Note: the PDK is modified. The flow below ran on ASAP7 with modified .lib files, in which the cells' delays, pin capacitances and power were randomly rescaled. The results are therefore not those of the original ASAP7. The other PDK files (.lef, .gds, wire RC) are unchanged.

===== src/rtl/axil_share_mem_bridge.sv =====
// AXI4-Lite slave -> share_memory requester port bridge (single-word accesses).
// Latency with immediate grant: bvalid 2 cycles after the AW+W handshake, rvalid 2 cycles after AR.
// Backpressure: one holding slot per AXI channel, ready low while full; grant wait bounded by TIMEOUT_CYCLES.
//
// Optional feature macro: AXIL_BRIDGE_STRB_CHECK_EN (reject partial-strobe writes with SLVERR).
// Ports: clk, rst (async, active-high); s_axil_aw*/w*/b*/ar*/r* AXI4-Lite slave;
//        axi_request/axi_we/axi_addr/axi_wdata out and axi_grant/axi_rdata in toward share_memory.
module axil_share_mem_bridge #(
   parameter int AXIL_ADDR_W    = 10,
   parameter int MEM_ADDR_W     = 8,
   parameter int DATA_W         = 32,
   parameter int TIMEOUT_CYCLES = 64
) (
   input  logic                    clk,
   input  logic                    rst,
   input  logic [AXIL_ADDR_W-1:0]  s_axil_awaddr,
   input  logic                    s_axil_awvalid,
   output logic                    s_axil_awready,
   input  logic [DATA_W-1:0]       s_axil_wdata,
   input  logic [DATA_W/8-1:0]     s_axil_wstrb,
   input  logic                    s_axil_wvalid,
   output logic                    s_axil_wready,
   output logic [1:0]              s_axil_bresp,
   output logic                    s_axil_bvalid,
   input  logic                    s_axil_bready,
   input  logic [AXIL_ADDR_W-1:0]  s_axil_araddr,
   input  logic                    s_axil_arvalid,
   output logic                    s_axil_arready,
   output logic [DATA_W-1:0]       s_axil_rdata,
   output logic [1:0]              s_axil_rresp,
   output logic                    s_axil_rvalid,
   input  logic                    s_axil_rready,
   output logic                    axi_request,
   output logic                    axi_we,
   output logic [MEM_ADDR_W-1:0]   axi_addr,
   output logic [DATA_W-1:0]       axi_wdata,
   input  logic [DATA_W-1:0]       axi_rdata,
   input  logic                    axi_grant
);

   localparam logic [2:0] S_IDLE    = 3'd0;
   localparam logic [2:0] S_WR_REQ  = 3'd1;
   localparam logic [2:0] S_WR_RESP = 3'd2;
   localparam logic [2:0] S_RD_REQ  = 3'd3;
   localparam logic [2:0] S_RD_WAIT = 3'd4;
   localparam logic [2:0] S_RD_RESP = 3'd5;

   localparam logic [1:0] RESP_OKAY   = 2'b00;
   localparam logic [1:0] RESP_SLVERR = 2'b10;

   localparam int STRB_W = DATA_W / 8;
   localparam int CNT_W  = (TIMEOUT_CYCLES > 2) ? $clog2(TIMEOUT_CYCLES) : 1;
   // Value of the wait counter on the last denied cycle before giving up.
   localparam logic [CNT_W-1:0] CNT_LAST = CNT_W'(TIMEOUT_CYCLES - 1);

   logic [2:0]            state;
   logic                  aw_held, w_held, ar_held;
   logic [MEM_ADDR_W-1:0] aw_addr_q, ar_addr_q;
   logic [DATA_W-1:0]     w_data_q;
   logic [STRB_W-1:0]     w_strb_q;
   logic                  last_wr;   // 1: last transaction served was a write
   logic [CNT_W-1:0]      cnt;

   logic                  aw_fire, w_fire, ar_fire;
   logic                  wr_avail, rd_avail, pick_wr, pick_rd;
   logic [MEM_ADDR_W-1:0] cur_aw_addr, cur_ar_addr;
   logic [DATA_W-1:0]     cur_wdata;
   logic [STRB_W-1:0]     cur_wstrb;
   logic                  strb_bad;
   logic                  timeout_hit;
   logic                  unused_inputs;

   assign s_axil_awready = ~rst & ~aw_held;
   assign s_axil_wready  = ~rst & ~w_held;
   assign s_axil_arready = ~rst & ~ar_held;

   assign aw_fire = s_axil_awvalid & s_axil_awready;
   assign w_fire  = s_axil_wvalid  & s_axil_wready;
   assign ar_fire = s_axil_arvalid & s_axil_arready;

   // A channel counts as available in the cycle it handshakes, so IDLE can launch the
   // memory request on the same edge that captures the AXI beat.
   assign wr_avail = (aw_held | aw_fire) & (w_held | w_fire);
   assign rd_avail = ar_held | ar_fire;
   assign pick_wr  = wr_avail & (~rd_avail | ~last_wr);
   assign pick_rd  = rd_avail & ~pick_wr;

   assign cur_aw_addr = aw_held ? aw_addr_q : s_axil_awaddr[MEM_ADDR_W+1:2];
   assign cur_ar_addr = ar_held ? ar_addr_q : s_axil_araddr[MEM_ADDR_W+1:2];
   assign cur_wdata   = w_held  ? w_data_q  : s_axil_wdata;
   assign cur_wstrb   = w_held  ? w_strb_q  : s_axil_wstrb;

`ifdef AXIL_BRIDGE_STRB_CHECK_EN
   assign strb_bad = (cur_wstrb != {STRB_W{1'b1}});
`else
   assign strb_bad = 1'b0;
`endif

   assign timeout_hit = (TIMEOUT_CYCLES != 0) && (cnt == CNT_LAST);

   // Byte-offset bits (and strobes when unchecked) carry no meaning here.
   assign unused_inputs = ^{s_axil_awaddr, s_axil_araddr, cur_wstrb};

   always_ff @(posedge clk or posedge rst) begin
      if (rst) begin
         state         <= S_IDLE;
         aw_held       <= 1'b0;
         w_held        <= 1'b0;
         ar_held       <= 1'b0;
         aw_addr_q     <= '0;
         ar_addr_q     <= '0;
         w_data_q      <= '0;
         w_strb_q      <= '0;
         last_wr       <= 1'b0;
         cnt           <= '0;
         axi_request   <= 1'b0;
         axi_we        <= 1'b0;
         axi_addr      <= '0;
         axi_wdata     <= '0;
         s_axil_bvalid <= 1'b0;
         s_axil_bresp  <= RESP_OKAY;
         s_axil_rvalid <= 1'b0;
         s_axil_rresp  <= RESP_OKAY;
         s_axil_rdata  <= '0;
      end else begin
         // Capture first; state actions below may clear a flag on the same edge.
         if (aw_fire) begin
            aw_held   <= 1'b1;
            aw_addr_q <= s_axil_awaddr[MEM_ADDR_W+1:2];
         end
         if (w_fire) begin
            w_held   <= 1'b1;
            w_data_q <= s_axil_wdata;
            w_strb_q <= s_axil_wstrb;
         end
         if (ar_fire) begin
            ar_held   <= 1'b1;
            ar_addr_q <= s_axil_araddr[MEM_ADDR_W+1:2];
         end

         case (state)
            S_IDLE: begin
               if (pick_wr) begin
                  if (strb_bad) begin
                     state        <= S_WR_RESP;
                     s_axil_bresp <= RESP_SLVERR;
                     aw_held      <= 1'b0;
                     w_held       <= 1'b0;
                     last_wr      <= 1'b1;
                  end else begin
                     state       <= S_WR_REQ;
                     axi_request <= 1'b1;
                     axi_we      <= 1'b1;
                     axi_addr    <= cur_aw_addr;
                     axi_wdata   <= cur_wdata;
                     cnt         <= '0;
                  end
               end else if (pick_rd) begin
                  state       <= S_RD_REQ;
                  axi_request <= 1'b1;
                  axi_we      <= 1'b0;
                  axi_addr    <= cur_ar_addr;
                  cnt         <= '0;
               end
            end
            S_WR_REQ: begin
               if (axi_grant || timeout_hit) begin
                  state        <= S_WR_RESP;
                  axi_request  <= 1'b0;
                  axi_we       <= 1'b0;
                  s_axil_bresp <= axi_grant ? RESP_OKAY : RESP_SLVERR;
                  aw_held      <= 1'b0;
                  w_held       <= 1'b0;
                  last_wr      <= 1'b1;
               end else begin
                  cnt <= cnt + 1'b1;
               end
            end
            S_WR_RESP: begin
               // bvalid rises one cycle after the memory write cycle closes.
               if (!s_axil_bvalid) begin
                  s_axil_bvalid <= 1'b1;
               end else if (s_axil_bready) begin
                  s_axil_bvalid <= 1'b0;
                  state         <= S_IDLE;
               end
            end
            S_RD_REQ: begin
               if (axi_grant) begin
                  state       <= S_RD_WAIT;
                  axi_request <= 1'b0;
               end else if (timeout_hit) begin
                  state         <= S_RD_RESP;
                  axi_request   <= 1'b0;
                  s_axil_rdata  <= '0;
                  s_axil_rresp  <= RESP_SLVERR;
                  s_axil_rvalid <= 1'b1;
                  ar_held       <= 1'b0;
                  last_wr       <= 1'b0;
               end else begin
                  cnt <= cnt + 1'b1;
               end
            end
            S_RD_WAIT: begin
               // Memory returns read data the cycle after the granted request.
               state         <= S_RD_RESP;
               s_axil_rdata  <= axi_rdata;
               s_axil_rresp  <= RESP_OKAY;
               s_axil_rvalid <= 1'b1;
               ar_held       <= 1'b0;
               last_wr       <= 1'b0;
            end
            S_RD_RESP: begin
               if (s_axil_rready) begin
                  s_axil_rvalid <= 1'b0;
                  state         <= S_IDLE;
               end
            end
            default: state <= S_IDLE;
         endcase
      end
   end

endmodule


===== config.mk =====
export PLATFORM = asap7
export DESIGN_NAME = axil_share_mem_bridge
export DESIGN_NICKNAME = d
export VERILOG_FILES = /design/src/rtl/axil_share_mem_bridge.sv
export SDC_FILE = /design/constraint.sdc
export NUM_CORES = 1
export LEC_CHECK = 0
export ABC_AREA = 1
export BUFFER_PORTS_ARGS = -buffer_cell BUFx2_ASAP7_75t_R
export CELL_PAD_IN_SITES_DETAIL_PLACEMENT = 0
export CELL_PAD_IN_SITES_GLOBAL_PLACEMENT = 1
export CORE_MARGIN = 1
export CORE_UTILIZATION = 40
export CORNER = TC
export DETAILED_ROUTE_END_ITERATION = 10
export PLACE_DENSITY = 0.8
export SLEW_MARGIN = 20
export SYNTH_ARGS = -nofsm -noshare
export SYNTH_HDL_FRONTEND = slang
export SYNTH_SLANG_ARGS = --single-unit
export TC_NLDM_LIB_FILES = /design/modified/asap7sc7p5t_AO_RVT_TT_nldm_211120.lib /design/modified/asap7sc7p5t_INVBUF_RVT_TT_nldm_220122.lib /design/modified/asap7sc7p5t_OA_RVT_TT_nldm_211120.lib /design/modified/asap7sc7p5t_SIMPLE_RVT_TT_nldm_211120.lib /design/modified/asap7sc7p5t_SEQ_RVT_TT_nldm_220123.lib

===== constraint.sdc =====
# times in ps, capacitances in fF
create_clock -name clk -period 630 [get_ports clk]
set_input_delay 126 -clock clk [delete_from_list [all_inputs] [get_ports clk]]
set_output_delay 126 -clock clk [all_outputs]
set_load 2 [all_outputs]

===== asap7_excerpts/config.mk =====
# Some lines of asap7/config.mk
# A value set with ?= is a default, which the design's own settings replace.
export DONT_USE_CELLS          = *x1p*_ASAP7* *xp*_ASAP7*
export DONT_USE_CELLS          += SDF* ICG*
export MIN_ROUTING_LAYER       ?= M2
export MIN_CLK_ROUTING_LAYER   ?= M4
export MAX_ROUTING_LAYER       ?= M7

===== asap7_excerpts/tech.lef =====
# Some lines of asap7/lef/asap7_tech_1x_201209.lef
LAYER M2
  TYPE ROUTING ;
  DIRECTION HORIZONTAL ;
  WIDTH 0.018 ;
  PITCH 0.045 0.036 ;
END M2
LAYER M3
  TYPE ROUTING ;
  DIRECTION VERTICAL ;
  PITCH 0.036 ;
  WIDTH 0.018 ;
END M3
LAYER M4
  TYPE ROUTING ;
  DIRECTION HORIZONTAL ;
  PITCH 0.048 ;
  WIDTH 0.024 ;
END M4
LAYER M5
  TYPE ROUTING ;
  DIRECTION VERTICAL ;
  PITCH 0.048 ;
  WIDTH 0.024 ;
END M5
LAYER M6
  TYPE ROUTING ;
  DIRECTION HORIZONTAL ;
  PITCH 0.064 ;
  WIDTH 0.032 ;
END M6
LAYER M7
  TYPE ROUTING ;
  DIRECTION VERTICAL ;
  PITCH 0.064 ;
  WIDTH 0.032 ;
  TYPE ROUTING ;
  DIRECTION VERTICAL ;
END M7
# Some lines of asap7/lef/asap7sc7p5t_28_R_1x_220121a.lef
SITE asap7sc7p5t
  CLASS CORE ;
  SIZE 0.054 BY 0.270 ;
END asap7sc7p5t

===== asap7_excerpts/setRC.tcl =====
# Some lines of asap7/setRC.tcl
# kohm/um and fF/um, for estimates until the routed wires are extracted.
set_layer_rc -layer M2 -resistance 4.62311E-02 -capacitance 1.84542E-01
set_layer_rc -layer M3 -resistance 3.63251E-02 -capacitance 1.53955E-01
set_layer_rc -layer M4 -resistance 2.03083E-02 -capacitance 1.89434E-01
set_layer_rc -layer M5 -resistance 1.93005E-02 -capacitance 1.71593E-01
set_layer_rc -layer M6 -resistance 1.18619E-02 -capacitance 1.76146E-01
set_layer_rc -layer M7 -resistance 1.25311E-02 -capacitance 1.47030E-01
set_wire_rc -signal -resistance 3.23151E-02 -capacitance 1.73323E-01
set_wire_rc -clock -resistance 5.13971E-02 -capacitance 1.44549E-01

===== asap7_excerpts/modified/cells.lib =====
/* Modified .lib (not the original ASAP7 values) */
/* An excerpt, not the whole library; the values are the modified ones that the flow read. Cells:
   for some kinds of gate, the type with the most total area after synthesis. Some cells of the
   worst setup path after synthesis are included. Delay tables are given for some arcs of that path,
   cut to the rows and columns near its slews and loads. Further tables are examples, with their
   first few index points only. Units and nominal conditions, the same in each file, are given once.
   Other cells, attributes and tables are omitted. */
/* /design/modified/asap7sc7p5t_AO_RVT_TT_nldm_211120.lib (modified) */
library (asap7sc7p5t_AO_RVT_TT_nldm_211120) {
  delay_model : table_lookup;
  capacitive_load_unit (1,ff);
  leakage_power_unit : "1pW";
  time_unit : "1ps";
  voltage_unit : "1V";
  nom_voltage : 0.7;
  lu_table_template (delay_template_7x7_x1) {
    variable_1 : input_net_transition;
    variable_2 : total_output_net_capacitance;
  }
  power_lut_template (power_template_7x7_x1) {
    variable_1 : input_transition_time;
    variable_2 : total_output_net_capacitance;
  }
  cell (AO21x1_ASAP7_75t_R) {
    area : 0.08748;
    leakage_power () {
      value : 71.5865;
    }
    pin (Y) {
      direction : output;
      function : "(A1 * A2) + (B)";
      internal_power () {
        related_pin : "B";
        when : "(!A1 * !A2)";
        rise_power (power_template_7x7_x1) {
          index_1 ("5, 10");
          index_2 ("0.72, 1.44, 2.88");
          values ( \
            "0.0667075, 0.0693832, 0.0715737", \
            "0.0639619, 0.0664864, 0.0687575" \
          );
        }
      }
    }
    pin (A1) {
      direction : input;
      capacitance : 0.533784;
    }
    pin (A2) {
      direction : input;
      capacitance : 0.547219;
    }
    pin (B) {
      direction : input;
      capacitance : 0.547908;
    }
  }
  cell (AOI21x1_ASAP7_75t_R) {
    area : 0.11664;
    pin (Y) {
      direction : output;
      function : "(!A1 * !B) + (!A2 * !B)";
      timing () {
        related_pin : "A2";
        timing_sense : negative_unate;
        timing_type : combinational;
        cell_fall (delay_template_7x7_x1) {
          index_1 ("160, 320");
          index_2 ("2.88, 5.76");
          values ( \
            "50.1147, 69.0966", \
            "64.6214, 90.3808" \
          );
        }
      }
    }
    pin (A1) {
      direction : input;
      capacitance : 1.06802;
    }
    pin (A2) {
      direction : input;
      capacitance : 0.924757;
    }
    pin (B) {
      direction : input;
      capacitance : 1.089;
    }
  }
}
/* /design/modified/asap7sc7p5t_INVBUF_RVT_TT_nldm_220122.lib (modified) */
library (asap7sc7p5t_INVBUF_RVT_TT_nldm_211120) {
  lu_table_template (delay_template_7x7_x1) {
    variable_1 : input_net_transition;
    variable_2 : total_output_net_capacitance;
  }
  cell (BUFx2_ASAP7_75t_R) {
    area : 0.0729;
    leakage_power () {
      value : 84.5841;
    }
    pin (Y) {
      direction : output;
      function : "A";
    }
    pin (A) {
      direction : input;
      capacitance : 0.438109;
    }
  }
  cell (BUFx6f_ASAP7_75t_R) {
    area : 0.1458;
    pin (Y) {
      direction : output;
      function : "A";
      timing () {
        related_pin : "A";
        timing_sense : positive_unate;
        timing_type : combinational;
        cell_fall (delay_template_7x7_x1) {
          index_1 ("5, 10");
          index_2 ("2.88, 5.76, 11.52, 23.04");
          values ( \
            "17.4414, 19.9147, 24.0505, 31.4328", \
            "19.4544, 21.9298, 26.074, 33.4676" \
          );
        }
      }
    }
    pin (A) {
      direction : input;
      capacitance : 0.986353;
    }
  }
  cell (INVx1_ASAP7_75t_R) {
    area : 0.04374;
    leakage_power () {
      value : 39.3923;
    }
    pin (Y) {
      direction : output;
      function : "!A";
    }
    pin (A) {
      direction : input;
      capacitance : 0.564134;
    }
  }
  cell (INVx5_ASAP7_75t_R) {
    area : 0.10206;
    pin (Y) {
      direction : output;
      function : "!A";
      timing () {
        related_pin : "A";
        timing_sense : negative_unate;
        timing_type : combinational;
        cell_rise (delay_template_7x7_x1) {
          index_1 ("10, 20");
          index_2 ("46.08, 92.16, 184.32");
          values ( \
            "52.2952, 97.526, 187.939", \
            "56.9945, 102.215, 192.504" \
          );
        }
      }
    }
    pin (A) {
      direction : input;
      capacitance : 2.64582;
    }
  }
}
/* /design/modified/asap7sc7p5t_OA_RVT_TT_nldm_211120.lib (modified) */
library (asap7sc7p5t_OA_RVT_TT_nldm_211120) {
  lu_table_template (delay_template_7x7_x1) {
    variable_1 : input_net_transition;
    variable_2 : total_output_net_capacitance;
  }
  cell (OAI21x1_ASAP7_75t_R) {
    area : 0.11664;
    leakage_power () {
      value : 112.068;
    }
    pin (Y) {
      direction : output;
      function : "(!A1 * !A2) + (!B)";
      timing () {
        related_pin : "A1";
        timing_sense : negative_unate;
        timing_type : combinational;
        cell_rise (delay_template_7x7_x1) {
          index_1 ("5, 10");
          index_2 ("0.72, 1.44, 2.88");
          values ( \
            "19.63, 25.0447, 35.7907", \
            "22.5123, 27.9813, 38.7951" \
          );
        }
      }
    }
    pin (A1) {
      direction : input;
      capacitance : 1.13465;
    }
    pin (A2) {
      direction : input;
      capacitance : 0.971547;
    }
    pin (B) {
      direction : input;
      capacitance : 1.2757;
    }
  }
}
/* /design/modified/asap7sc7p5t_SIMPLE_RVT_TT_nldm_211120.lib (modified) */
library (asap7sc7p5t_SIMPLE_RVT_TT_nldm_211120) {
  lu_table_template (delay_template_7x7_x1) {
    variable_1 : input_net_transition;
    variable_2 : total_output_net_capacitance;
  }
  power_lut_template (power_template_7x7_x1) {
    variable_1 : input_transition_time;
    variable_2 : total_output_net_capacitance;
  }
  cell (AND2x4_ASAP7_75t_R) {
    area : 0.1458;
    pin (Y) {
      direction : output;
      function : "(A * B)";
      timing () {
        related_pin : "B";
        timing_sense : positive_unate;
        timing_type : combinational;
        cell_rise (delay_template_7x7_x1) {
          index_1 ("40, 80");
          index_2 ("2.88, 5.76");
          values ( \
            "30.8171, 34.8071", \
            "37.9047, 41.9342" \
          );
        }
      }
    }
    pin (A) {
      direction : input;
      capacitance : 1.16601;
    }
    pin (B) {
      direction : input;
      capacitance : 1.12452;
    }
  }
  cell (AND3x1_ASAP7_75t_R) {
    area : 0.08748;
    leakage_power () {
      value : 58.4408;
    }
    pin (Y) {
      direction : output;
      function : "(A * B * C)";
    }
    pin (A) {
      direction : input;
      capacitance : 0.672321;
    }
    pin (B) {
      direction : input;
      capacitance : 0.630437;
    }
    pin (C) {
      direction : input;
      capacitance : 0.629611;
    }
  }
  cell (NAND2x1_ASAP7_75t_R) {
    area : 0.08748;
    leakage_power () {
      value : 66.6019;
    }
    pin (Y) {
      direction : output;
      function : "(!A) + (!B)";
      timing () {
        related_pin : "A";
        timing_sense : negative_unate;
        timing_type : combinational;
        cell_rise (delay_template_7x7_x1) {
          index_1 ("5, 10");
          index_2 ("0.72, 1.44");
          values ( \
            "13.6978, 17.6105", \
            "15.9621, 20.0033" \
          );
        }
      }
    }
    pin (A) {
      direction : input;
      capacitance : 1.00008;
    }
    pin (B) {
      direction : input;
      capacitance : 1.00023;
    }
  }
  cell (NOR2x1_ASAP7_75t_R) {
    area : 0.08748;
    leakage_power () {
      value : 46.7758;
    }
    pin (Y) {
      direction : output;
      function : "(!A * !B)";
      internal_power () {
        related_pin : "B";
        rise_power (power_template_7x7_x1) {
          index_1 ("5, 10, 20");
          index_2 ("0.72, 1.44");
          values ( \
            "0.120883, 0.123252", \
            "0.117051, 0.120696", \
            "0.114419, 0.116362" \
          );
        }
      }
    }
    pin (A) {
      direction : input;
      capacitance : 1.08147;
    }
    pin (B) {
      direction : input;
      capacitance : 1.09855;
    }
  }
  cell (NOR2x2_ASAP7_75t_R) {
    area : 0.1458;
    pin (Y) {
      direction : output;
      function : "(!A * !B)";
      timing () {
        related_pin : "B";
        timing_sense : negative_unate;
        timing_type : combinational;
        cell_fall (delay_template_7x7_x1) {
          index_1 ("20, 40");
          index_2 ("1.44, 2.88");
          values ( \
            "14.5187, 18.3823", \
            "18.9643, 24.282" \
          );
        }
      }
    }
    pin (A) {
      direction : input;
      capacitance : 2.08525;
    }
    pin (B) {
      direction : input;
      capacitance : 2.2149;
    }
  }
  cell (OR3x1_ASAP7_75t_R) {
    area : 0.08748;
    leakage_power () {
      value : 58.284;
    }
    pin (Y) {
      direction : output;
      function : "(A) + (B) + (C)";
      timing () {
        related_pin : "A";
        timing_sense : positive_unate;
        timing_type : combinational;
        cell_rise (delay_template_7x7_x1) {
          index_1 ("5, 10, 20");
          index_2 ("0.72, 1.44, 2.88");
          values ( \
            "17.8283, 21.9291, 29.7221", \
            "20.0737, 24.1668, 31.9721", \
            "23.9262, 28.0292, 35.8431" \
          );
        }
      }
    }
    pin (A) {
      direction : input;
      capacitance : 0.67432;
    }
    pin (B) {
      direction : input;
      capacitance : 0.630491;
    }
    pin (C) {
      direction : input;
      capacitance : 0.630817;
    }
  }
  cell (TIEHIx1_ASAP7_75t_R) {
    area : 0.04374;
    leakage_power () {
      value : 0.42088;
    }
    pin (H) {
      direction : output;
      function : "1";
    }
  }
}
/* /design/modified/asap7sc7p5t_SEQ_RVT_TT_nldm_220123.lib (modified) */
library (asap7sc7p5t_SEQ_RVT_TT_nldm_220123) {
  lu_table_template (delay_template_7x7) {
    variable_1 : input_net_transition;
    variable_2 : total_output_net_capacitance;
  }
  power_lut_template (passive_power_template_7x1) {
    variable_1 : input_transition_time;
  }
  cell (DFFASRHQNx1_ASAP7_75t_R) {
    area : 0.37908;
    leakage_power () {
      value : 248.157;
    }
    pin (QN) {
      direction : output;
      function : "IQN";
      timing () {
        related_pin : "CLK";
        timing_sense : non_unate;
        timing_type : rising_edge;
        cell_rise (delay_template_7x7) {
          index_1 ("5, 10");
          index_2 ("0.72, 1.44, 2.88");
          values ( \
            "73.8518, 81.3205, 93.6023", \
            "76.3354, 83.8017, 96.0918" \
          );
        }
      }
    }
    pin (CLK) {
      direction : input;
      capacitance : 0.41198;
      internal_power () {
        when : "(!D * !RESETN * !SETN * !QN)";
        rise_power (passive_power_template_7x1) {
          index_1 ("5, 10, 20");
          values ( \
            "0.210941, 0.208645, 0.20479" \
          );
        }
      }
    }
    pin (D) {
      direction : input;
      capacitance : 0.499894;
    }
    pin (RESETN) {
      direction : input;
      capacitance : 0.658413;
    }
    pin (SETN) {
      direction : input;
      capacitance : 0.960711;
    }
    ff (IQN,IQNN) {
      clear : "!SETN";
      clocked_on : "CLK";
      next_state : "!D";
      preset : "!RESETN";
    }
  }
}

# results with the modified .lib
; The excerpt's cells in the synthesized netlist
[synth_cells_by_type]
columns = cell, count, area_um2
row1 = DFFASRHQNx1, 139, 52.692
row2 = NOR2x1, 151, 13.209
row3 = AO21x1, 128, 11.197
row4 = AOI21x1, 61, 7.115
row5 = INVx1, 105, 4.593
row6 = AND3x1, 47, 4.112
row7 = BUFx2, 34, 2.479
row8 = NOR2x2, 13, 1.895
row9 = NAND2x1, 16, 1.400
row10 = BUFx6f, 2, 0.292
row11 = OR3x1, 3, 0.262
row12 = OAI21x1, 2, 0.233
row13 = AND2x4, 1, 0.146
row14 = INVx5, 1, 0.102
row15 = TIEHIx1, 1, 0.044
row16 = other types (13), 47, 5.482
row17 = total, 751, 105.253

; Cell delays on the worst setup path before layout
; OpenSTA, ideal clock, no wires.
[synth_path_start]
kind = input to register
input_arrival_ps = 126.0
[synth_arcs]
columns = cell, arc, edge_in_out, in_slew_ps, load_cap_fF, cell_delay_ps, t_out_ps
row1 = BUFx6f, A->Y, fall->fall, 0.0, 5.89, 18.0, 144.0
row2 = INVx5, A->Y, fall->rise, 12.5, 96.31, 102.8, 246.8
row3 = AOI21x1, A2->Y, rise->fall, 214.5, 3.29, 58.1, 304.8
row4 = NOR2x2, B->Y, fall->rise, 74.5, 2.51, 29.6, 334.5
row5 = INVx2, A->Y, rise->fall, 37.1, 2.73, 19.9, 354.4
row6 = NOR2x2, B->Y, fall->rise, 21.8, 8.36, 33.8, 388.2
row7 = AND2x4, B->Y, rise->rise, 53.0, 2.44, 32.5, 420.7
row8 = BUFx12f, A->Y, rise->rise, 13.0, 11.50, 22.6, 443.3
row9 = BUFx12f, A->Y, rise->rise, 15.4, 22.15, 28.0, 471.3
row10 = NOR2x2, B->Y, rise->fall, 24.8, 1.09, 14.6, 485.8
row11 = AOI21x1, B->Y, fall->rise, 22.1, 0.50, 19.6, 505.4
[synth_capture]
arrival_time_ps = 505.4
t_required_ps = 589.3
setup_slack_ps = 83.9

# results with the modified .lib
==> impl_metrics.toml <==
[sta]
setup_viol = 0
fmax_mhz = 1971
finalCritPeriodShare_pct = 80.53
min_period_ps = 507.3
timing.slew.headroom_pct = 27.80
fin_tns_setup_ps = 0
tightest_slew_ps = 231.0
rsz0062_at_grt = "no"
fin_skew_ps = 5.755
hold_violations = 0
finalMaxSlewViolations = 0

[min_path]
hold_path.class = "in -> async"

[cts]
h-tree-depth = 4
root_buffer = "BUFx4"
cts_hold_buffers = 0
cts_setup_buffers = 0
ctsResizeCount = 0
cts_buffers = 17
cts_sinks = 139
clk_pin_slew_ps = 16
clk_latency_ps = 86
clockBufferDepth = 2
cts_tree = "built"

[status]
status = "finished, final reports clean"

[worst_setup_path]
worstSetupPathType = "reg -> out"
required_ps = 504
crit_buf_inv = 3
crit_fanout = 65
slowest_delay_ps = 104
rr_worst_depth = 8
crit_path_end_kind = "primary output"
crit_family = "buffers and inverters"
crit_path_start_kind = "register"
path_depth = 4
critical_path_arrival_ps = 381
crit_path_cell_trace = "INVx3, BUFx3, NOR2x1, BUFx2"
crit_slowest_cell = "BUFx3"

[synth]
avgSynthCellArea_um2 = 0.1402
yosysTopAreaCell = "DFFASRHQNx1"
synth-seq-cells = 139
synth_cells = 751
synth_top_area_share_pct = 50.06
netlist_area_um2 = 105.3
yosysUniqueCellTypes = 28
yosysSeqAreaShare_pct = 50.06
ys_top_cells_by_area = "DFFASRHQNx1, NOR2x1, AO21x1"
synth_warnings = 1

[final_layout]
layout-drive-gt1-share_pct = 23.82
diodes = 0
syn_to_final_growth_pct = 22.34
finalNetCount = 1141

[floorplan]
pin_count = 179
die-area_um2 = 332.0
die_w_um = 18.22
die_h_um = 18.22
floorplan.initialDensity_pct = 40.92
coreArea_um2 = 257.2
rows = 59

[routing]
vias = 7146
drc = 0
vias_per_cell = 6.077
drt-initial-drc-count = 163
firstDrtPassIters = 4
wl_um = 2049
wl_per_cell_um = 1.742
ant_nets = 0

[grt]
grt_pass1_vias = 6788
grt_max_degree = 66
grt_pass1_wl_um = 3264
grt_overflow = 0
grt_usage_pct = 7.599

[place]
place.gp.congestion = 0.5281
hpwlAfterDp_um = 1453
port_buffers = 168

[flow_run]
maxCapViolations = 0

[pwr]
power.density_nw_per_um2 = 8946
leakage_nw = 56.17
p_total_mw = 1.152
max-vdd-ir-drop_uv = 2840
## cells in the final DEF (no fill, tap or decap), drive strengths merged
cell type | synthesis | layout
AOI211 | 5 | 5
OR3 | 3 | 3
AND3 | 48 | 48
NAND2 | 16 | 16
DFFASRHQN | 139 | 139
AND2 | 13 | 13
INV | 113 | 126
BUF | 47 | 202
TIEHI | 1 | 139
AOI21 | 61 | 61
AO21 | 128 | 128
OAI21 | 2 | 2
NOR2 | 164 | 164
AO22 | 1 | 1
NOR3 | 2 | 2
NAND3 | 2 | 2
OA21 | 1 | 1
TIELO | 1 | 2
AOI22 | 4 | 4
## per-stage QoR
stage / cell area [µm²] / cells / setup WS [ps] / util, % / hold slack (ps)
floorplan: 111.3 / 890 / 83.91 / - / 82.29
global placement: 124.1 / 1144 / 109.8 / 48.25 / 85.77
detailed placement: 124.1 / 1144 / 106.7 / 48.25 / 85.66
CTS: 128.8 / 1176 / 113.5 / 50.07 / 55.14
global route: 128.8 / 1176 / 100.7 / 50.07 / 50.58
finish: 128.8 / 1176 / 122.7 / 50.07 / 55.91
## flip-flops by register name, summed over array words and instances (netlist names)
register,count
axi_we,1
ar_addr_q,8
ar_held,1
w_held,1
s_axil_rvalid,1
s_axil_rdata,32
axi_request,1
s_axil_bresp,1
aw_held,1
w_data_q,32
last_wr,1
aw_addr_q,8
s_axil_bvalid,1
axi_addr,8
s_axil_rresp,1
state,3
cnt,6
axi_wdata,32
## cell type report
cell class | count | area [µm²]
clock buffers | 19 | 3.558
clock inverters | 13 | 1.108
fillers | 1412 | 128.4
inverters | 113 | 5.132
multi-input cells | 450 | 43.05
flip-flops and latches | 139 | 52.69
well taps | 118 | 3.441
tie cells | 141 | 6.167
repair buffers | 183 | 13.62
## routing by layer
layer  vias to the layer above  track usage [%]  wire [µm]
M2                        3868            17.54        820
M7                           -                0          0
M5                           2            3.202        132
M3                         336            14.30        929
M6                           2                0          0
M1                        2816                -          -
M4                         122            2.669        166
## cell families after synthesis
family,synth area share (%)
DFF,50.06
AOI/OAI and AO/OA,19.23
and+or+nand+nor,21.68
buffers and inverters,8.949
other,0.08311
## cell usage after synthesis
master         n
AND3x1        47
NOR2x1       151
NOR3x1         2
BUFx6f         2
BUFx3          6
AO21x1       128
AOI22x1        4
TIEHIx1        1
AOI211x1       5
AND2x2        12
BUFx4f         2
OR3x1          3
AOI21x1       61
INVx2          7
INVx1        105
NAND3x1        2
AND2x4         1
INVx5          1
AO22x1         1
OA21x2         1
OAI21x1        2
DFFASRHQNx1  139
NOR2x2        13
BUFx2         34
BUFx12f        3
NAND2x1       16
AND3x2         1
TIELOx1        1
## worst register-to-register path: cells and delay by family (launching register included)
kind,cells,stage delay [ps]
buf+inv,2,127
simple gates,4,133
compound gates,2,74
flops,1,90
## final timing paths
check                           slack (ps)                   endpoint                     from
worst max register to register         176  axi_wdata[18]$_DFFE_PP0P_        ar_held$_DFF_PP0_
min in group clk                        65   aw_addr_q[4]$_DFFE_PP0P_         s_axil_awaddr[6]
max in group asynchronous              411   w_data_q[10]$_DFFE_PP0P_                      rst
worst max-delay path                   123              s_axil_wready         w_held$_DFF_PP0_
worst min register to register          85    axi_addr[3]$_DFFE_PP0P_  axi_addr[3]$_DFFE_PP0P_
worst min-delay path                    56   ar_addr_q[7]$_DFFE_PP0P_                      rst
## power by group
part	total, mW	internal [mW]	switching, mW
clock	0.172	0.0697	0.103
combinational	0.588	0.181	0.407
sequential	0.391	0.326	0.0653
total	1.15	0.577	0.575
Note: power is estimated with default switching activity, not from simulation.
